===== src/rtl/instr_fetch_unit_if.sv =====
// Fetch-unit bus bundle: PC exchange with pc_adder, imem request/response,
// and the valid/ready hand-off to decode.
interface instr_fetch_unit_if #(
  parameter int XLEN = 32
);
  logic [XLEN-1:0] pc;
  logic [XLEN-1:0] next_pc;
  logic [1:0]      pc_src;
  logic            imem_req_valid;
  logic [XLEN-1:0] imem_req_addr;
  logic            imem_req_ready;
  logic            imem_rsp_valid;
  logic [XLEN-1:0] imem_rsp_data;
  logic            if_valid;
  logic            if_ready;
  logic [XLEN-1:0] if_pc;
  logic [XLEN-1:0] if_instr;
  logic            fetch_misalign;

  // Fetch unit side
  modport master (
    output pc, imem_req_valid, imem_req_addr, if_valid, if_pc, if_instr, fetch_misalign,
    input  next_pc, pc_src, imem_req_ready, imem_rsp_valid, imem_rsp_data, if_ready
  );

  // Environment side (pc_adder, imem, decode)
  modport slave (
    input  pc, imem_req_valid, imem_req_addr, if_valid, if_pc, if_instr, fetch_misalign,
    output next_pc, pc_src, imem_req_ready, imem_rsp_valid, imem_rsp_data, if_ready
  );
endinterface


===== src/rtl/instr_fetch_unit.sv =====
// Fetch stage: owns the PC, keeps a single imem request in flight, buffers one
// instruction for decode, and squashes stale fetches after a redirect.
module instr_fetch_unit #(
  parameter logic [31:0] RESET_PC = 32'h0000_0000,
  parameter int          XLEN     = 32
) (
  input  logic                clk,
  input  logic                rst,
  instr_fetch_unit_if.master  bus
);

  typedef enum logic [1:0] {
    S_REQ  = 2'd0,  // issuing a request for pc
    S_WAIT = 2'd1,  // request accepted, awaiting its response
    S_HOLD = 2'd2,  // instruction buffered for decode
    S_DROP = 2'd3   // awaiting a response that must be discarded
  } state_e;

  localparam logic [1:0] SRC_SEQ   = 2'b00;
  localparam logic [1:0] SRC_BR    = 2'b01;
  localparam logic [1:0] SRC_JALR  = 2'b10;
  localparam logic [1:0] SRC_STALL = 2'b11;

  state_e          state_q, state_d;
  logic [XLEN-1:0] pc_q, pc_d;
  logic [XLEN-1:0] if_pc_q, if_pc_d;
  logic [XLEN-1:0] if_instr_q, if_instr_d;
  logic            misalign_q, misalign_d;

  logic stall, redirect, req_valid, req_hs, if_valid, if_hs, rsp;

  assign stall    = (bus.pc_src == SRC_STALL);
  assign redirect = (bus.pc_src == SRC_BR) || (bus.pc_src == SRC_JALR);
  assign rsp      = bus.imem_rsp_valid;

  // rst gating keeps both valids low before the first reset edge too
  assign req_valid = (state_q == S_REQ) && !stall && !rst;
  assign if_valid  = (state_q == S_HOLD) && !stall && !rst;
  assign req_hs    = req_valid && bus.imem_req_ready;
  assign if_hs     = if_valid && bus.if_ready;

  assign bus.pc             = pc_q;
  assign bus.imem_req_valid = req_valid;
  assign bus.imem_req_addr  = pc_q;
  assign bus.if_valid       = if_valid;
  assign bus.if_pc          = if_pc_q;
  assign bus.if_instr       = if_instr_q;
  assign bus.fetch_misalign = misalign_q;

  // Next-state, PC and buffer update; redirect outranks every other event
  always_comb begin
    state_d    = state_q;
    pc_d       = pc_q;
    if_pc_d    = if_pc_q;
    if_instr_d = if_instr_q;
    misalign_d = 1'b0;

    // Redirect target is force-aligned; the dropped low bits raise a one-cycle flag
    if (redirect) begin
      pc_d       = {bus.next_pc[XLEN-1:2], 2'b00};
      misalign_d = |bus.next_pc[1:0];
    end

    unique case (state_q)
      S_REQ: begin
        // A redirect racing an accepted request leaves an old-PC fetch in flight
        if (req_hs) state_d = redirect ? S_DROP : S_WAIT;
      end
      S_WAIT: begin
        if (redirect) begin
          state_d = rsp ? S_REQ : S_DROP;
        end else if (rsp) begin
          // Capture even under stall; pc is still the address that was fetched
          state_d    = S_HOLD;
          if_instr_d = bus.imem_rsp_data;
          if_pc_d    = pc_q;
        end
      end
      S_HOLD: begin
        if (redirect) begin
          state_d = S_REQ;
        end else if (if_hs && bus.pc_src == SRC_SEQ) begin
          state_d = S_REQ;
          pc_d    = bus.next_pc;
        end
      end
      S_DROP: begin
        if (rsp) state_d = S_REQ;
      end
      default: state_d = S_REQ;
    endcase
  end

  // State register with synchronous reset; in-flight responses die with it
  always_ff @(posedge clk) begin
    if (rst) begin
      state_q    <= S_REQ;
      pc_q       <= RESET_PC[XLEN-1:0];
      if_pc_q    <= '0;
      if_instr_q <= '0;
      misalign_q <= 1'b0;
    end else begin
      state_q    <= state_d;
      pc_q       <= pc_d;
      if_pc_q    <= if_pc_d;
      if_instr_q <= if_instr_d;
      misalign_q <= misalign_d;
    end
  end

endmodule


===== src/flat_wrapper.sv =====
// flat-port wrapper written by rule: the top's interface ports become plain ports
module instr_fetch_unit_flat 
#(
  parameter logic [31:0] RESET_PC = 32'h0000_0000,
  parameter int          XLEN     = 32
)
  (clk, rst, bus_pc, bus_imem_req_valid, bus_imem_req_addr, bus_if_valid, bus_if_pc, bus_if_instr, bus_fetch_misalign, bus_next_pc, bus_pc_src, bus_imem_req_ready, bus_imem_rsp_valid, bus_imem_rsp_data, bus_if_ready);
  instr_fetch_unit_if #(.XLEN(XLEN)) bus_i ();
  input  logic clk;
  input  logic rst;
  output wire logic [$bits(bus_i.pc)-1:0] bus_pc;
  output wire logic [$bits(bus_i.imem_req_valid)-1:0] bus_imem_req_valid;
  output wire logic [$bits(bus_i.imem_req_addr)-1:0] bus_imem_req_addr;
  output wire logic [$bits(bus_i.if_valid)-1:0] bus_if_valid;
  output wire logic [$bits(bus_i.if_pc)-1:0] bus_if_pc;
  output wire logic [$bits(bus_i.if_instr)-1:0] bus_if_instr;
  output wire logic [$bits(bus_i.fetch_misalign)-1:0] bus_fetch_misalign;
  input wire logic [$bits(bus_i.next_pc)-1:0] bus_next_pc;
  input wire logic [$bits(bus_i.pc_src)-1:0] bus_pc_src;
  input wire logic [$bits(bus_i.imem_req_ready)-1:0] bus_imem_req_ready;
  input wire logic [$bits(bus_i.imem_rsp_valid)-1:0] bus_imem_rsp_valid;
  input wire logic [$bits(bus_i.imem_rsp_data)-1:0] bus_imem_rsp_data;
  input wire logic [$bits(bus_i.if_ready)-1:0] bus_if_ready;
  assign bus_pc = bus_i.pc;
  assign bus_imem_req_valid = bus_i.imem_req_valid;
  assign bus_imem_req_addr = bus_i.imem_req_addr;
  assign bus_if_valid = bus_i.if_valid;
  assign bus_if_pc = bus_i.if_pc;
  assign bus_if_instr = bus_i.if_instr;
  assign bus_fetch_misalign = bus_i.fetch_misalign;
  assign bus_i.next_pc = bus_next_pc;
  assign bus_i.pc_src = bus_pc_src;
  assign bus_i.imem_req_ready = bus_imem_req_ready;
  assign bus_i.imem_rsp_valid = bus_imem_rsp_valid;
  assign bus_i.imem_rsp_data = bus_imem_rsp_data;
  assign bus_i.if_ready = bus_if_ready;
  instr_fetch_unit #(.RESET_PC(RESET_PC), .XLEN(XLEN)) u_core (.clk(clk), .rst(rst), .bus(bus_i));
endmodule

===== config.mk =====
export PLATFORM = ihp-sg13g2
export DESIGN_NAME = instr_fetch_unit_flat
export DESIGN_NICKNAME = d
export VERILOG_FILES = /design/src/rtl/instr_fetch_unit_if.sv /design/src/rtl/instr_fetch_unit.sv /design/src/flat_wrapper.sv
export SDC_FILE = /design/constraint.sdc
export NUM_CORES = 1
export LEC_CHECK = 0
export BUFFER_PORTS_ARGS = -buffer_cell sg13g2_buf_2
export CAP_MARGIN = 15
export CORE_MARGIN = 24
export CORE_UTILIZATION = 45
export DETAILED_ROUTE_END_ITERATION = 8
export PLACE_DENSITY = 0.78
export SYNTH_ARGS = -nofsm -noshare
export SYNTH_HDL_FRONTEND = slang
export SYNTH_SLANG_ARGS = --single-unit

===== constraint.sdc =====
create_clock -name clk -period 0.86 [get_ports clk]
set_input_delay 0.043 -clock clk [delete_from_list [all_inputs] [get_ports clk]]
set_output_delay 0.043 -clock clk [all_outputs]
set_load 0.1 [all_outputs]

Word-level counts from Yosys, hierarchy flattened
Cells that the tools add are included.
{"block": "totals", "regBits": 99, "latchBits": 0, "ram_bits": 0, "mem_bits_ro": 0, "in_bits": 71, "out_inout_bits": 131, "elab_cells": 45, "n_memories": 0}
{"block": "op_classes", "add_sub_neg": 0, "multipliers": 0, "div_mod_pow": 0, "n_lt_le_gt_ge": 0, "n_eq_ne": 10, "shift": 0, "mux": 13, "bitwise_logic": 1, "n_reduce_logical": 16}
{"op": "$mux W32", "n": 4}
{"op": "$mux W2", "n": 8}
{"op": "$eq A2 B2 Y1 const B", "n": 4}
{"op": "$pmux W2 S4", "n": 1}
{"op": "$logic_and A1 B1 Y1", "n": 7}
{"op": "$ne A3 B2 Y1 const B", "n": 2}
{"op": "$eq A2 B1 Y1 const B", "n": 2}
{"op": "$logic_not A2 Y1", "n": 2}
{"op": "$reduce_and A4 Y1", "n": 1}
{"op": "$reduce_or A2 Y1", "n": 2}
{"op": "$reduce_and A3 Y1", "n": 1}
{"op": "$logic_not A1 Y1", "n": 2}
{"op": "$ne A2 B1 Y1 const B", "n": 1}
{"op": "$ne A2 B2 Y1 const B", "n": 1}
{"op": "$logic_or A1 B1 Y1", "n": 1}
{"op": "$not A1 Y1", "n": 1}

Depth between registers and ports, before layout
Gate-level depths: netlist of the first run.
{"block": "logic_depth", "depth_word": 9, "depth_mapped": 6, "depth_no_buf": 4}

Worst setup path after synthesis of the first run
Ideal clock, no wire load.
{"block": "synth_timing", "path_type": "input-to-output", "start": "input port bus_pc_src[1]", "end": "output port bus_imem_req_valid", "t_arrival_ns": 1.321, "required_time_ns": 0.817, "slack_ns": -0.504, "cell_stages": 4, "path_buffers": 2, "path_cell_list": "and2_1 > buf_1 > buf_1 > nor3_1"}
{"block": "synth_between", "elab_chain_cells": 4}
{"item": "start: declaration", "line": "flat_wrapper.sv:19", "rtl": "input wire logic [$bits(bus_i.pc_src)-1:0] bus_pc_src;"}
{"item": "$eq A2 B2 Y1", "line": "instr_fetch_unit.sv:32", "rtl": "assign stall = (bus.pc_src == SRC_STALL);"}
{"item": "$logic_not A1 Y1", "line": "instr_fetch_unit.sv:37", "rtl": "assign req_valid = (state_q == S_REQ) && !stall && !rst;"}
{"item": "$logic_and A1 B1 Y1 (2 in series)", "line": "instr_fetch_unit.sv:37"}
{"item": "end: declaration", "line": "flat_wrapper.sv:12", "rtl": "output wire logic [$bits(bus_i.imem_req_valid)-1:0] bus_imem_req_valid;"}
Every way passes these cells.

Worst setup path in the final report of the first run
{"block": "layout_timing", "start": "register u_core.state_q[0]", "end": "register u_core.pc_q[7] (netlist: u_core.bus.imem_req_addr[7])"}
{"block": "layout_between", "elab_chain_cells": 8}
{"item": "start: declaration", "line": "instr_fetch_unit.sv:24", "rtl": "state_e state_q, state_d;"}
{"item": "start signal: assignment", "line": "instr_fetch_unit.sv:103", "rtl": "state_q <= state_d;"}
{"item": "$eq A2 B2 Y1 *", "line": "instr_fetch_unit.sv:38, instr_fetch_unit.sv:64"}
{"item": "$logic_and A1 B1 Y1 (2 in series)", "line": "instr_fetch_unit.sv:38", "rtl": "assign if_valid = (state_q == S_HOLD) && !stall && !rst;"}
{"item": "$logic_and A1 B1 Y1", "line": "instr_fetch_unit.sv:40", "rtl": "assign if_hs = if_valid && bus.if_ready;"}
{"item": "$logic_and A1 B1 Y1", "line": "instr_fetch_unit.sv:82", "rtl": "end else if (if_hs && bus.pc_src == SRC_SEQ) begin"}
{"item": "$mux W32", "line": "instr_fetch_unit.sv:82"}
{"item": "$mux W32", "line": "instr_fetch_unit.sv:80", "rtl": "if (redirect) begin"}
{"item": "$mux W32 *", "line": "instr_fetch_unit.sv:64", "rtl": "unique case (state_q)"}
{"item": "end signal: assignment", "line": "instr_fetch_unit.sv:98", "rtl": "pc_q <= RESET_PC[XLEN-1:0];"}
{"item": "end signal: assignment", "line": "instr_fetch_unit.sv:104", "rtl": "pc_q <= pc_d;"}
{"item": "end: declaration", "line": "instr_fetch_unit.sv:25", "rtl": "logic [XLEN-1:0] pc_q, pc_d;"}
Every way passes the cells marked *; elsewhere a longest branch is shown, timed or not.
A chain may end at the register's enable or synchronous reset.

==> results.ini, run 1 <==
[logic_synthesis]
yosys_register_bits=99
synth-seq-area-share_pct=58.1
cell_area_after_synthesis_um2=8350
netlist_instances=491
netlist-cell-type-count=23
syn_avg_cell_area_um2=17.0
ys_warn_count=1

[clocking]
clk_pin_slew_ps=40
clock_sink_count=99
clk-insertion-delay-late_ps=340
cts_tree=built
cts_max_path_buffers=2
cts-htree-levels=4
cts_root_buffer=buf_4
tritoncts.num_buffers=17

[critical_path]
cp.arrival_ps=1310
critical_path.endpoint_type=flip-flop
crit_path_max_fanout=8
start_kind=flip-flop
slowest_delay_ps=230
critical-path-slowest-cell=a21o_2
critical_path_cell_list=buf_2, nor2b_2, a21o_2, buf_8, nand3_1, a21oi_1
critical_path_class=reg -> reg
timing.critical_path.required_ps=1060

[die]
rows=35
ios=202
floorplan.die.height_um=184
die_width_um=184
total_core_area_um2=18000
floorplan.initialDensity_pct=46.5
well_tap_count=0
die_area_um2=33900

[global_route]
grt_pass1_vias=4852
grt_remaining_overflow=0
grt_max_degree=17
grt_antenna_before_repair=0
grt_first_pass_wirelength_mm=36.7
grtUsageTotal_pct=9.68

[place]
gp_congestion=0.606
place.port_buffers=201
pre_cts_ws_ps=-218
dp.final_hpwl_mm=18.0

[timing]
final_hold_viol_count=0
grt_setup_unrepaired=yes
final.min_clock_period_ps=1120
timing_max_transition_violations_final=0
pins_over_their_fanout_limit=1
worst_clk_skew_ps=6.40
setup_ws_ps=-258
final.period_utilization_pct=130
relSlewSlack_pct=90.7
hold_slack_ps=100
report.final.setup_viol=99
finalSetupTns_ps=-15550
worst_max_slew_pin_slew_ps=233
max_freq_mhz=894

[detailed_routing]
wl_per_cell_um=28.8
detail_route.vias_per_cell=5.38
drt-total-wl_mm=26.7
metal2_length_mm=15.0
metal4RoutedLength_um=903
drt.antenna.violating_nets=0
detail_route.first_pass.iterations=4
count_of_routing_violations_after_the_opening_detailed_route_iteration=369
drc_errors=0
route.vias.total=4978
metal3RoutedLength_mm=10.8

[run]
cap_violations=0

[pwr]
sequential_share_of_power_pct=57.6
cellLeakagePower_uw=0.402
swShare_pct=23.2
pwr-share-comb_pct=19.1
clkPwrFrac_pct=23.3
p_per_area_nw_per_um2=804
post-layout-total-power_uw=11300
power_report.internal_total_uw=8690
power.ir.vdd_worst_mv=10.0
switching_power_uw=2620

[layout]
fillers=651
finish.net_count=985
final_core_util_pct=78.3
final_layout_size_suffix_gt1_share_pct=35.6
synthToLayoutAreaGrowth_pct=68.5
antenna_cells=0

[outcome]
failed_checks=fanout limit, setup timing
status=finished with violations

[hold_path]
hold_path.class=in -> reg

## cell usage in the layout (no fill, tap or decap)
| master | Yosys | layout |
|---|---|---|
| buf_2 | 4 | 149 |
| or3_2 | 0 | 1 |
| dlygate4sd3_1 | 0 | 67 |
| nor2_1 | 2 | 2 |
| nor2b_2 | 0 | 1 |
| or2_1 | 2 | 2 |
| inv_1 | 2 | 15 |
| dfrbpq_1 | 99 | 94 |
| nand2_2 | 0 | 10 |
| a21oi_2 | 1 | 28 |
| a21o_2 | 0 | 1 |
| buf_1 | 50 | 48 |
| mux2_1 | 1 | 1 |
| xor2_1 | 1 | 1 |
| buf_4 | 0 | 49 |
| buf_16 | 0 | 4 |
| dfrbpq_2 | 0 | 5 |
| nand3_1 | 31 | 31 |
| nor4_2 | 0 | 1 |
| nand2_1 | 132 | 122 |
| a21oi_1 | 99 | 72 |
| o21ai_1 | 35 | 35 |
| buf_8 | 17 | 77 |
| nand2b_1 | 2 | 2 |
| tiehi | 1 | 99 |
| and2_1 | 1 | 1 |
| or3_1 | 3 | 2 |
| nor2b_1 | 2 | 1 |
| a22oi_1 | 1 | 1 |
| nor3_2 | 0 | 3 |
## power by group through the flow
stage	clock (uW)	sequential (uW)	combinational, uW
after floorplan	0	6990	751
after global placement	0	6540	1610
after detailed placement	0	6550	1630
after CTS	2680	6480	1960
after global routing	2850	6520	2260
final	2640	6510	2170
## repair_timing
| action | in CTS | in global routing |
|---|---|---|
| setup buffers | 22 | 5 |
| setup endpoints to repair | 117 | 168 |
| pin swaps | 10 | 14 |
| hold buffers | 67 | 0 |
| endpoints found under the hold margin | 66 | 0 |
| gates resized for setup | 72 | 119 |
## metal layers
metal / global-route usage (%) / share of wire, % / vias to the layer above
Metal2: 25.7 / 56 / 2357
Metal4: 0 / 3.4 / 0
Metal3: 14.4 / 41 / 166
Metal1: - / - / 2455
Metal5: 0 / 0 / -
## flip-flops by register name, summed over array words and instances (netlist names)
| name | count |
|---|---|
| u_core.bus.fetch_misalign | 1 |
| u_core.bus.if_pc | 32 |
| u_core.bus.imem_req_addr | 32 |
| u_core.state_q | 2 |
| u_core.bus.if_instr | 32 |
## critical path, delay by kind of cell (launching register included)
| family | cells | cell delay, ps |
|---|---|---|
| flip-flops | 1 | 190 |
| AND/OR/NAND/NOR | 2 | 220 |
| buffers and inverters | 2 | 210 |
| AO/OA/AOI/OAI | 2 | 350 |
## worst paths after layout
path	startpoint	endpoint	slack [ps]	cells after the start
worst max-delay path	u_core.state_q[0]	u_core.bus.imem_req_addr[7]	-260	6
worst min register to register	u_core.bus.if_pc[1]	u_core.bus.if_pc[1]	300	2
worst max register to register	u_core.state_q[0]	u_core.bus.imem_req_addr[7]	-260	6
worst min-delay path	bus_if_ready	u_core.bus.imem_req_addr[1]	100	7
## logic make-up (layout without fill, tap and decap cells)
kind of cell | Yosys count | count (layout) | share of synthesized area, %
AND/OR/NAND/NOR | 179 | 179 | 16.7
AO/OA/AOI/OAI | 137 | 137 | 15.0
flip-flops | 99 | 99 | 58.1
buffers and inverters | 73 | 409 | 9.72
other | 1 | 99 | 0.0869
XOR/XNOR | 1 | 1 | 0.174
multiplexers | 1 | 1 | 0.217
## synthesized netlist by cell type
cell type | n | area (um^2)
o21ai_1 | 35 | 318
or2_1 | 2 | 18.1
and2_1 | 1 | 9.07
nand2_1 | 132 | 958
a21o_1 | 1 | 12.7
a22oi_1 | 1 | 10.8
xor2_1 | 1 | 14.5
or3_1 | 3 | 38.1
nand3_1 | 31 | 281
buf_8 | 17 | 401
buf_2 | 4 | 36.3
a21oi_1 | 99 | 898
nand2b_1 | 2 | 18.1
nor2_1 | 2 | 14.5
inv_1 | 2 | 10.9
mux2_1 | 1 | 18.1
nor4_1 | 1 | 10.9
a21oi_2 | 1 | 14.5
buf_1 | 50 | 363
nor3_1 | 3 | 27.2
nor2b_1 | 2 | 18.1
tiehi | 1 | 7.26
dfrbpq_1 | 99 | 4850
## final cells by class
| class | count | area [um^2] | share of cell area (%) |
|---|---|---|---|
| Inverter | 2 | 10.9 | 0.0774 |
| Tie cell | 99 | 719 | 5.11 |
| Clock inverter | 13 | 70.8 | 0.503 |
| Timing Repair Buffer | 377 | 5110 | 36.3 |
| Multi-Input combinational cell | 318 | 2900 | 20.6 |
| Sequential cell | 99 | 4860 | 34.5 |
| Clock buffer | 17 | 392 | 2.79 |
## per-stage QoR
step	instance area, um^2	cells
floorplan	9180	589
global placement	11100	803
detailed placement	11100	803
CTS	13300	922
global route	14100	925
finish	14100	925
(Power assumes the default switching activity.)
==> inputs of run 2 (changes only) <==
- RECOVER_POWER: not set -> 50
- SKIP_CTS_REPAIR_TIMING: not set -> 1
==> run 2 against run 1 <==
The flow still finishes with violations (fanout limit, setup timing). Routed wire length up 0.10%. Final area rose by 1.6%. Final cell count fell by 1.2%. Sequential power about the same. Largest power group unchanged. Critical path type is now reg -> out. Global-route usage down 1.3 points. Clock-buffer cell count unchanged.
==> results.ini, run 2 (synthesis results as in run 1) <==
[global_route]
grt_antenna_before_repair=0  ; unchanged
grt_max_degree=17  ; unchanged
grtUsageTotal_pct=8.34  ; was 9.68%
grt_remaining_overflow=0  ; unchanged
grt_first_pass_wirelength_mm=31.6  ; was 36.7 mm
grt_pass1_vias=4359  ; was 4,852

[outcome]
failed_checks=fanout limit, setup timing  ; unchanged
status=finished with violations  ; unchanged

[critical_path]
start_kind=flip-flop  ; unchanged
cp.arrival_ps=1100  ; was 1310 ps
crit_path_max_fanout=5  ; was 8
critical_path_class=reg -> out  ; was reg -> reg
critical_path.endpoint_type=output pin  ; was flip-flop
timing.critical_path.required_ps=820  ; was 1060 ps

[die]
die_width_um=184  ; unchanged
rows=35  ; unchanged
ios=202  ; unchanged
floorplan.die.height_um=184  ; unchanged
floorplan.initialDensity_pct=46.5  ; unchanged
total_core_area_um2=18000  ; unchanged
well_tap_count=0  ; unchanged
die_area_um2=33900  ; unchanged

[layout]
finish.cell_count_without_fillers=914  ; was 925
final_layout_size_suffix_gt1_share_pct=37.1  ; was 35.6%
postLayoutCellArea_um2=14300  ; was 14,100 um^2
final_core_util_pct=79.5  ; was 78.3%
synthToLayoutAreaGrowth_pct=71.1  ; was 68.5%
final_common_cell=buf_2  ; unchanged
mostFrequentLayoutCells=buf_2 (141), nand2_1 (105), tiehi (99)  ; was buf_2 (149), nand2_1 (122), tiehi (99)
antenna_cells=0  ; unchanged
finish.net_count=974  ; was 985

[clocking]
cts_root_buffer=buf_4  ; unchanged
clk-insertion-delay-late_ps=340  ; about the same
clk_pin_slew_ps=40  ; about the same
cts_max_path_buffers=2  ; unchanged
cts-htree-levels=4  ; unchanged
clock_sink_count=99  ; unchanged
cts_tree=built  ; unchanged
tritoncts.num_buffers=17  ; unchanged

[detailed_routing]
drc_errors=0  ; unchanged
detail_route.first_pass.iterations=4  ; unchanged
count_of_routing_violations_after_the_opening_detailed_route_iteration=339  ; was 369
drt-total-wl_mm=26.7  ; about the same
drt.antenna.violating_nets=0  ; unchanged
detail_route.vias_per_cell=5.33  ; was 5.38
route.vias.total=4876  ; was 4,978
wl_per_cell_um=29.2  ; was 28.8 um

[timing]
final_hold_viol_count=0  ; unchanged
relSlewSlack_pct=90.6  ; was 90.7%
final.period_utilization_pct=132  ; was 130%
finalSetupTns_ps=-17220  ; was -15,550 ps
grt_setup_unrepaired=yes  ; unchanged
report.final.setup_viol=99  ; unchanged
pins_over_their_fanout_limit=1  ; unchanged
timing_max_transition_violations_final=0  ; unchanged
setup_ws_ps=-278  ; was -258 ps
max_freq_mhz=879  ; was 894 MHz
worst_max_slew_pin_slew_ps=235  ; was 233 ps
final.min_clock_period_ps=1140  ; was 1120 ps
worst_clk_skew_ps=6.98  ; was 6.40 ps

[place]
placed_cells_incl_taps=803  ; unchanged
dp.final_hpwl_mm=18.0  ; unchanged
dpl_cell_area_um2=11100  ; unchanged
pre_cts_ws_ps=-218  ; unchanged
place.port_buffers=201  ; unchanged
gp_congestion=0.606  ; unchanged

[pwr]
cellLeakagePower_uw=0.398  ; was 0.402 uW
p_per_area_nw_per_um2=793  ; was 804 nW/um^2
power.ir.vdd_worst_mv=27.3  ; was 10.0 mV

[run]
cap_violations=0  ; unchanged

[hold_path]
hold_path.class=in -> reg  ; unchanged

-- run 2: cell types whose count changed in the layout (fill, tap and decap cells not counted), sizes merged --
cell  previous run  this run
buf            327       316
-- run 2: cell type report --
class / instances / area [um^2]
timing repair buffer: 366 / 5300
sequential: 99 / 4860
fill: 627 / 3690
multi-input combinational: 318 / 2940
tie: 99 / 719
clock buffer: 17 / 392
clock inverter: 13 / 70.8
inverter: 2 / 10.9
-- run 2: worst paths after layout --
kind                       start                            to  slack [ps]  depth (start not counted)
min                 bus_if_ready   u_core.bus.imem_req_addr[0]         120                          7
min reg2reg  u_core.bus.if_pc[1]           u_core.bus.if_pc[1]         300                          2
max            u_core.state_q[0]                  bus_if_valid        -280                          5
max reg2reg    u_core.state_q[1]  u_core.bus.imem_req_addr[11]        -230                          7
-- run 2: through the flow --
stage	hold slack (ps)	total power [uW]
6_report	120	11300
5_1_grt	115	11700
4_1_cts	-144	10800
3_3_place_gp	213	8150
3_5_place_dp	218	8180
2_1_floorplan	149	7740
-- run 2: power breakdown --
| group | switching, uW | internal [uW] | total, uW |
|---|---|---|---|
| Clock | 1170 | 1450 | 2620 |
| Sequential | 105 | 6400 | 6510 |
| Combinational | 1340 | 855 | 2190 |
| Total | 2620 | 8710 | 11300 |
-- run 2: metal layers --
metal   global-route usage (%)  share of wire, %  wire length (um)  vias up
Metal4                       0               2.9               786        0
Metal1                       -                 -                 -     2438
Metal5                       0                 0                 0        -
Metal2                    20.6                57             15200     2301
Metal3                    13.6                40             10700      137
-- run 2: worst max-delay path, stage by stage, from the launching register on --
cell      delay [ps]
dfrbpq_2         200
buf_8             80
nand2b_1         100
buf_2            100
nor3_2           150
buf_16           130
==> inputs of run 3 (changes only) <==
==> constraint.sdc (replaced) <==
create_clock -name clk -period 0.86 [get_ports clk]
set_input_delay 0.172 -clock clk [delete_from_list [all_inputs] [get_ports clk]]
set_output_delay 0.172 -clock clk [all_outputs]
set_load 0.1 [all_outputs]
==> run 3 against run 2 <==
The flow now stops in global routing (5_1_grt). Synthesized cell count is the same. Area after synthesis is the same.
==> results.ini, run 3 <==
[outcome]
error=[ERROR DPL-0038] Utilization greater than 100%, impossible to legalize
status=did not finish  ; was finished with violations
failing_step=global routing (5_1_grt)

[logic_synthesis]
netlist_instances=491  ; unchanged
synth_top_cell_by_area=dfrbpq_1  ; unchanged
synthFlopType=dfrbpq_1  ; unchanged
netlist.area_leader.share_pct=58.1  ; unchanged
ys_warn_count=1  ; unchanged
yosys.cell_count.top_type=nand2_1  ; unchanged
synth-seq-area-share_pct=58.1  ; unchanged
netlist-cell-type-count=23  ; unchanged
syn_avg_cell_area_um2=17.0  ; unchanged
cell_area_after_synthesis_um2=8350  ; unchanged
netlist_top_cells_count=nand2_1 (132), a21oi_1 (99), dfrbpq_1 (99)  ; unchanged
ys_top_cells_by_area=dfrbpq_1 (58%), nand2_1 (11%), a21oi_1 (11%)  ; unchanged
yosys_register_bits=99  ; unchanged

[clocking]
clock_sink_count=99  ; unchanged
tritoncts.num_buffers=17  ; unchanged
cts_max_path_buffers=2  ; unchanged
cts-htree-levels=4  ; unchanged
cts_root_buffer=buf_4  ; unchanged

[timing]
worst_endpoint_kind=primary output
worst_endpoint=bus_imem_req_valid

[die]
rows=35  ; unchanged
floorplan.initialDensity_pct=46.5  ; unchanged
ios=202  ; unchanged
floorplan.die.height_um=184  ; unchanged
die_width_um=184  ; unchanged

[global_route]
grt_max_degree=17

[place]
gp_congestion=0.607  ; was 0.606
place.port_buffers=201  ; unchanged
dp.final_hpwl_mm=18.3  ; was 18.0 mm
pre_cts_ws_ps=-274  ; was -218 ps

run 3: cell families after synthesis:
kind of cell    share of synthesized area (%)
xor+xnor                                0.174
other cells                            0.0869
mux                                     0.217
simple gates                             16.7
buf+inv                                  9.72
compound gates                           15.0
flops                                    58.1
run 3: through the flow:
step	hold slack [ps]	instance area [um^2]	instances	util [%]	setup TNS [ps]
floorplan	282	9630	589	-	-5020
global placement	277	11400	802	63.5	-19930
detailed placement	282	11400	802	63.5	-22730
CTS	-6.61	11900	833	66.1	-25770
==> inputs of run 4 (changes only) <==
- CORE_UTILIZATION: 45 -> 30
- PLACE_DENSITY: 0.78 -> not set
- PLACE_DENSITY_LB_ADDON: not set -> 0.15
- clock period: 0.86 -> 1.12 ns (I/O delays scaled with it)
==> run 4 against run 3 <==
The flow now finishes, with violations (fanout limit, setup timing).
==> results.ini, run 4 (synthesis results as in run 1) <==
[layout]
synthToLayoutAreaGrowth_pct=43.4
multiInputGateArea_um2=2720
postLayoutCellArea_um2=12000
mostFrequentLayoutCells=buf_2 (215), nand2_1 (132), a21oi_1 (99), tiehi (99), dfrbpq_1 (97)
final_layout_size_suffix_gt1_share_pct=31.6
final_common_cell=buf_2
finish.net_count=891
fillers=1705
seq_area_um2=4850
antenna_cells=0

[clocking]
cts_tree=built
cts-htree-levels=4  ; unchanged
tritoncts.num_buffers=17  ; unchanged
cts_root_buffer=buf_8  ; was buf_4
cts_max_path_buffers=2  ; unchanged
clock_sink_count=99  ; unchanged
clk-insertion-delay-late_ps=300
clk_pin_slew_ps=30

[pwr]
cellLeakagePower_uw=1.01
p_per_area_nw_per_um2=795
power_report.internal_total_uw=7430
swShare_pct=21.9
switching_power_uw=2090
power.ir.vdd_worst_mv=16.5
sequential_share_of_power_pct=52.4
pwr-share-comb_pct=13.2
clkPwrFrac_pct=34.4

[timing]
max_freq_mhz=806
worst_clk_skew_ps=4.18
final.period_utilization_pct=111
hold_slack_ps=90.3
final.min_clock_period_ps=1240
pins_over_their_fanout_limit=1
setup_ws_ps=-120
final_hold_viol_count=0
worst_max_slew_pin_slew_ps=241
timing_max_transition_violations_final=0
grt_setup_unrepaired=yes
report.final.setup_viol=13
relSlewSlack_pct=90.4

[critical_path]
critical_path_class=reg -> out
cp.arrival_ps=1020
critical_path.endpoint_type=output pin
start_kind=flip-flop
crit_path_max_fanout=5
timing.critical_path.required_ps=900

[die]
die_area_um2=46100
ios=202  ; unchanged
well_tap_count=0
die_width_um=215  ; was 184 um
total_core_area_um2=27100
rows=43  ; was 35
floorplan.die.height_um=215  ; was 184 um
floorplan.initialDensity_pct=30.8  ; was 46.5%

[place]
dpl_cell_area_um2=11100  ; was 11,400 um^2
place.port_buffers=201  ; unchanged
gp_congestion=0.597  ; was 0.607
dp.final_hpwl_mm=18.8  ; was 18.3 mm
pre_cts_ws_ps=-115  ; was -274 ps

[detailed_routing]
detail_route.vias_per_cell=4.90
drt.antenna.violating_nets=0
drt-total-wl_mm=22.4
drc_errors=0
detail_route.first_pass.iterations=4
count_of_routing_violations_after_the_opening_detailed_route_iteration=148
route.vias.total=4068
wl_per_cell_um=26.9

[run]
cap_violations=0

[global_route]
grt_remaining_overflow=0
grtUsageTotal_pct=6.41
grt_pass1_vias=4263
grt_max_degree=17
grt_antenna_before_repair=0
grt_first_pass_wirelength_mm=32.1

[outcome]
failed_checks=fanout limit, setup timing
status=finished with violations  ; was did not finish

[hold_path]
hold_path.class=in -> reg

## run 4: metrics by stage
| step | total power [uW] | util [%] | setup TNS (ps) | std cells |
|---|---|---|---|---|
| floorplan | 5930 | - | -123 | 589 |
| global placement | 6280 | 40.9 | -4250 | 797 |
| detailed placement | 6280 | 40.9 | -6450 | 797 |
| CTS | 9600 | 44.0 | -337 | 827 |
| global route | 9830 | 44.2 | -4470 | 831 |
| finish | 9520 | 44.2 | -377 | 831 |
## run 4: power by group through the flow
| stage | Combinational (uW) | Clock, uW | Sequential [uW] |
|---|---|---|---|
| after detailed placement | 1250 | 0 | 5040 |
| after CTS | 1250 | 3360 | 4990 |
| after global placement | 1250 | 0 | 5030 |
| after global routing | 1330 | 3500 | 5000 |
| final | 1260 | 3270 | 4990 |
| after floorplan | 565 | 0 | 5370 |
## run 4: routing by layer
| metal | wire length, um | GRT usage, % |
|---|---|---|
| Metal2 | 11000 | 14.6 |
| Metal4 | 221 | 0.154 |
| Metal5 | 0 | 0 |
| Metal3 | 11100 | 11.3 |
## run 4: final cells by class
class | count | share of cell area [%]
clock buffers | 17 | 6.26
clock inverters | 13 | 0.591
tie cells | 99 | 6.00
inverters | 2 | 0.0910
multi-input cells | 318 | 22.7
repair buffers | 283 | 23.8
flip-flops and latches | 99 | 40.6
## run 4: worst max-delay path: stages (launching register included)
cell and delay [ps]:
dfrbpq_2 190, buf_8 80, or2_1 130, nor3_2 180
buf_16 140
## run 4: worst paths after layout
kind         cells after the start  slack, ps              startpoint                      to
max                              4       -120       u_core.state_q[0]      bus_imem_req_valid
min                              3         90    bus_imem_rsp_data[6]  u_core.bus.if_instr[6]
max reg2reg                      7        -30       u_core.state_q[0]     u_core.bus.if_pc[6]
min reg2reg                      2        290  u_core.bus.if_instr[6]  u_core.bus.if_instr[6]
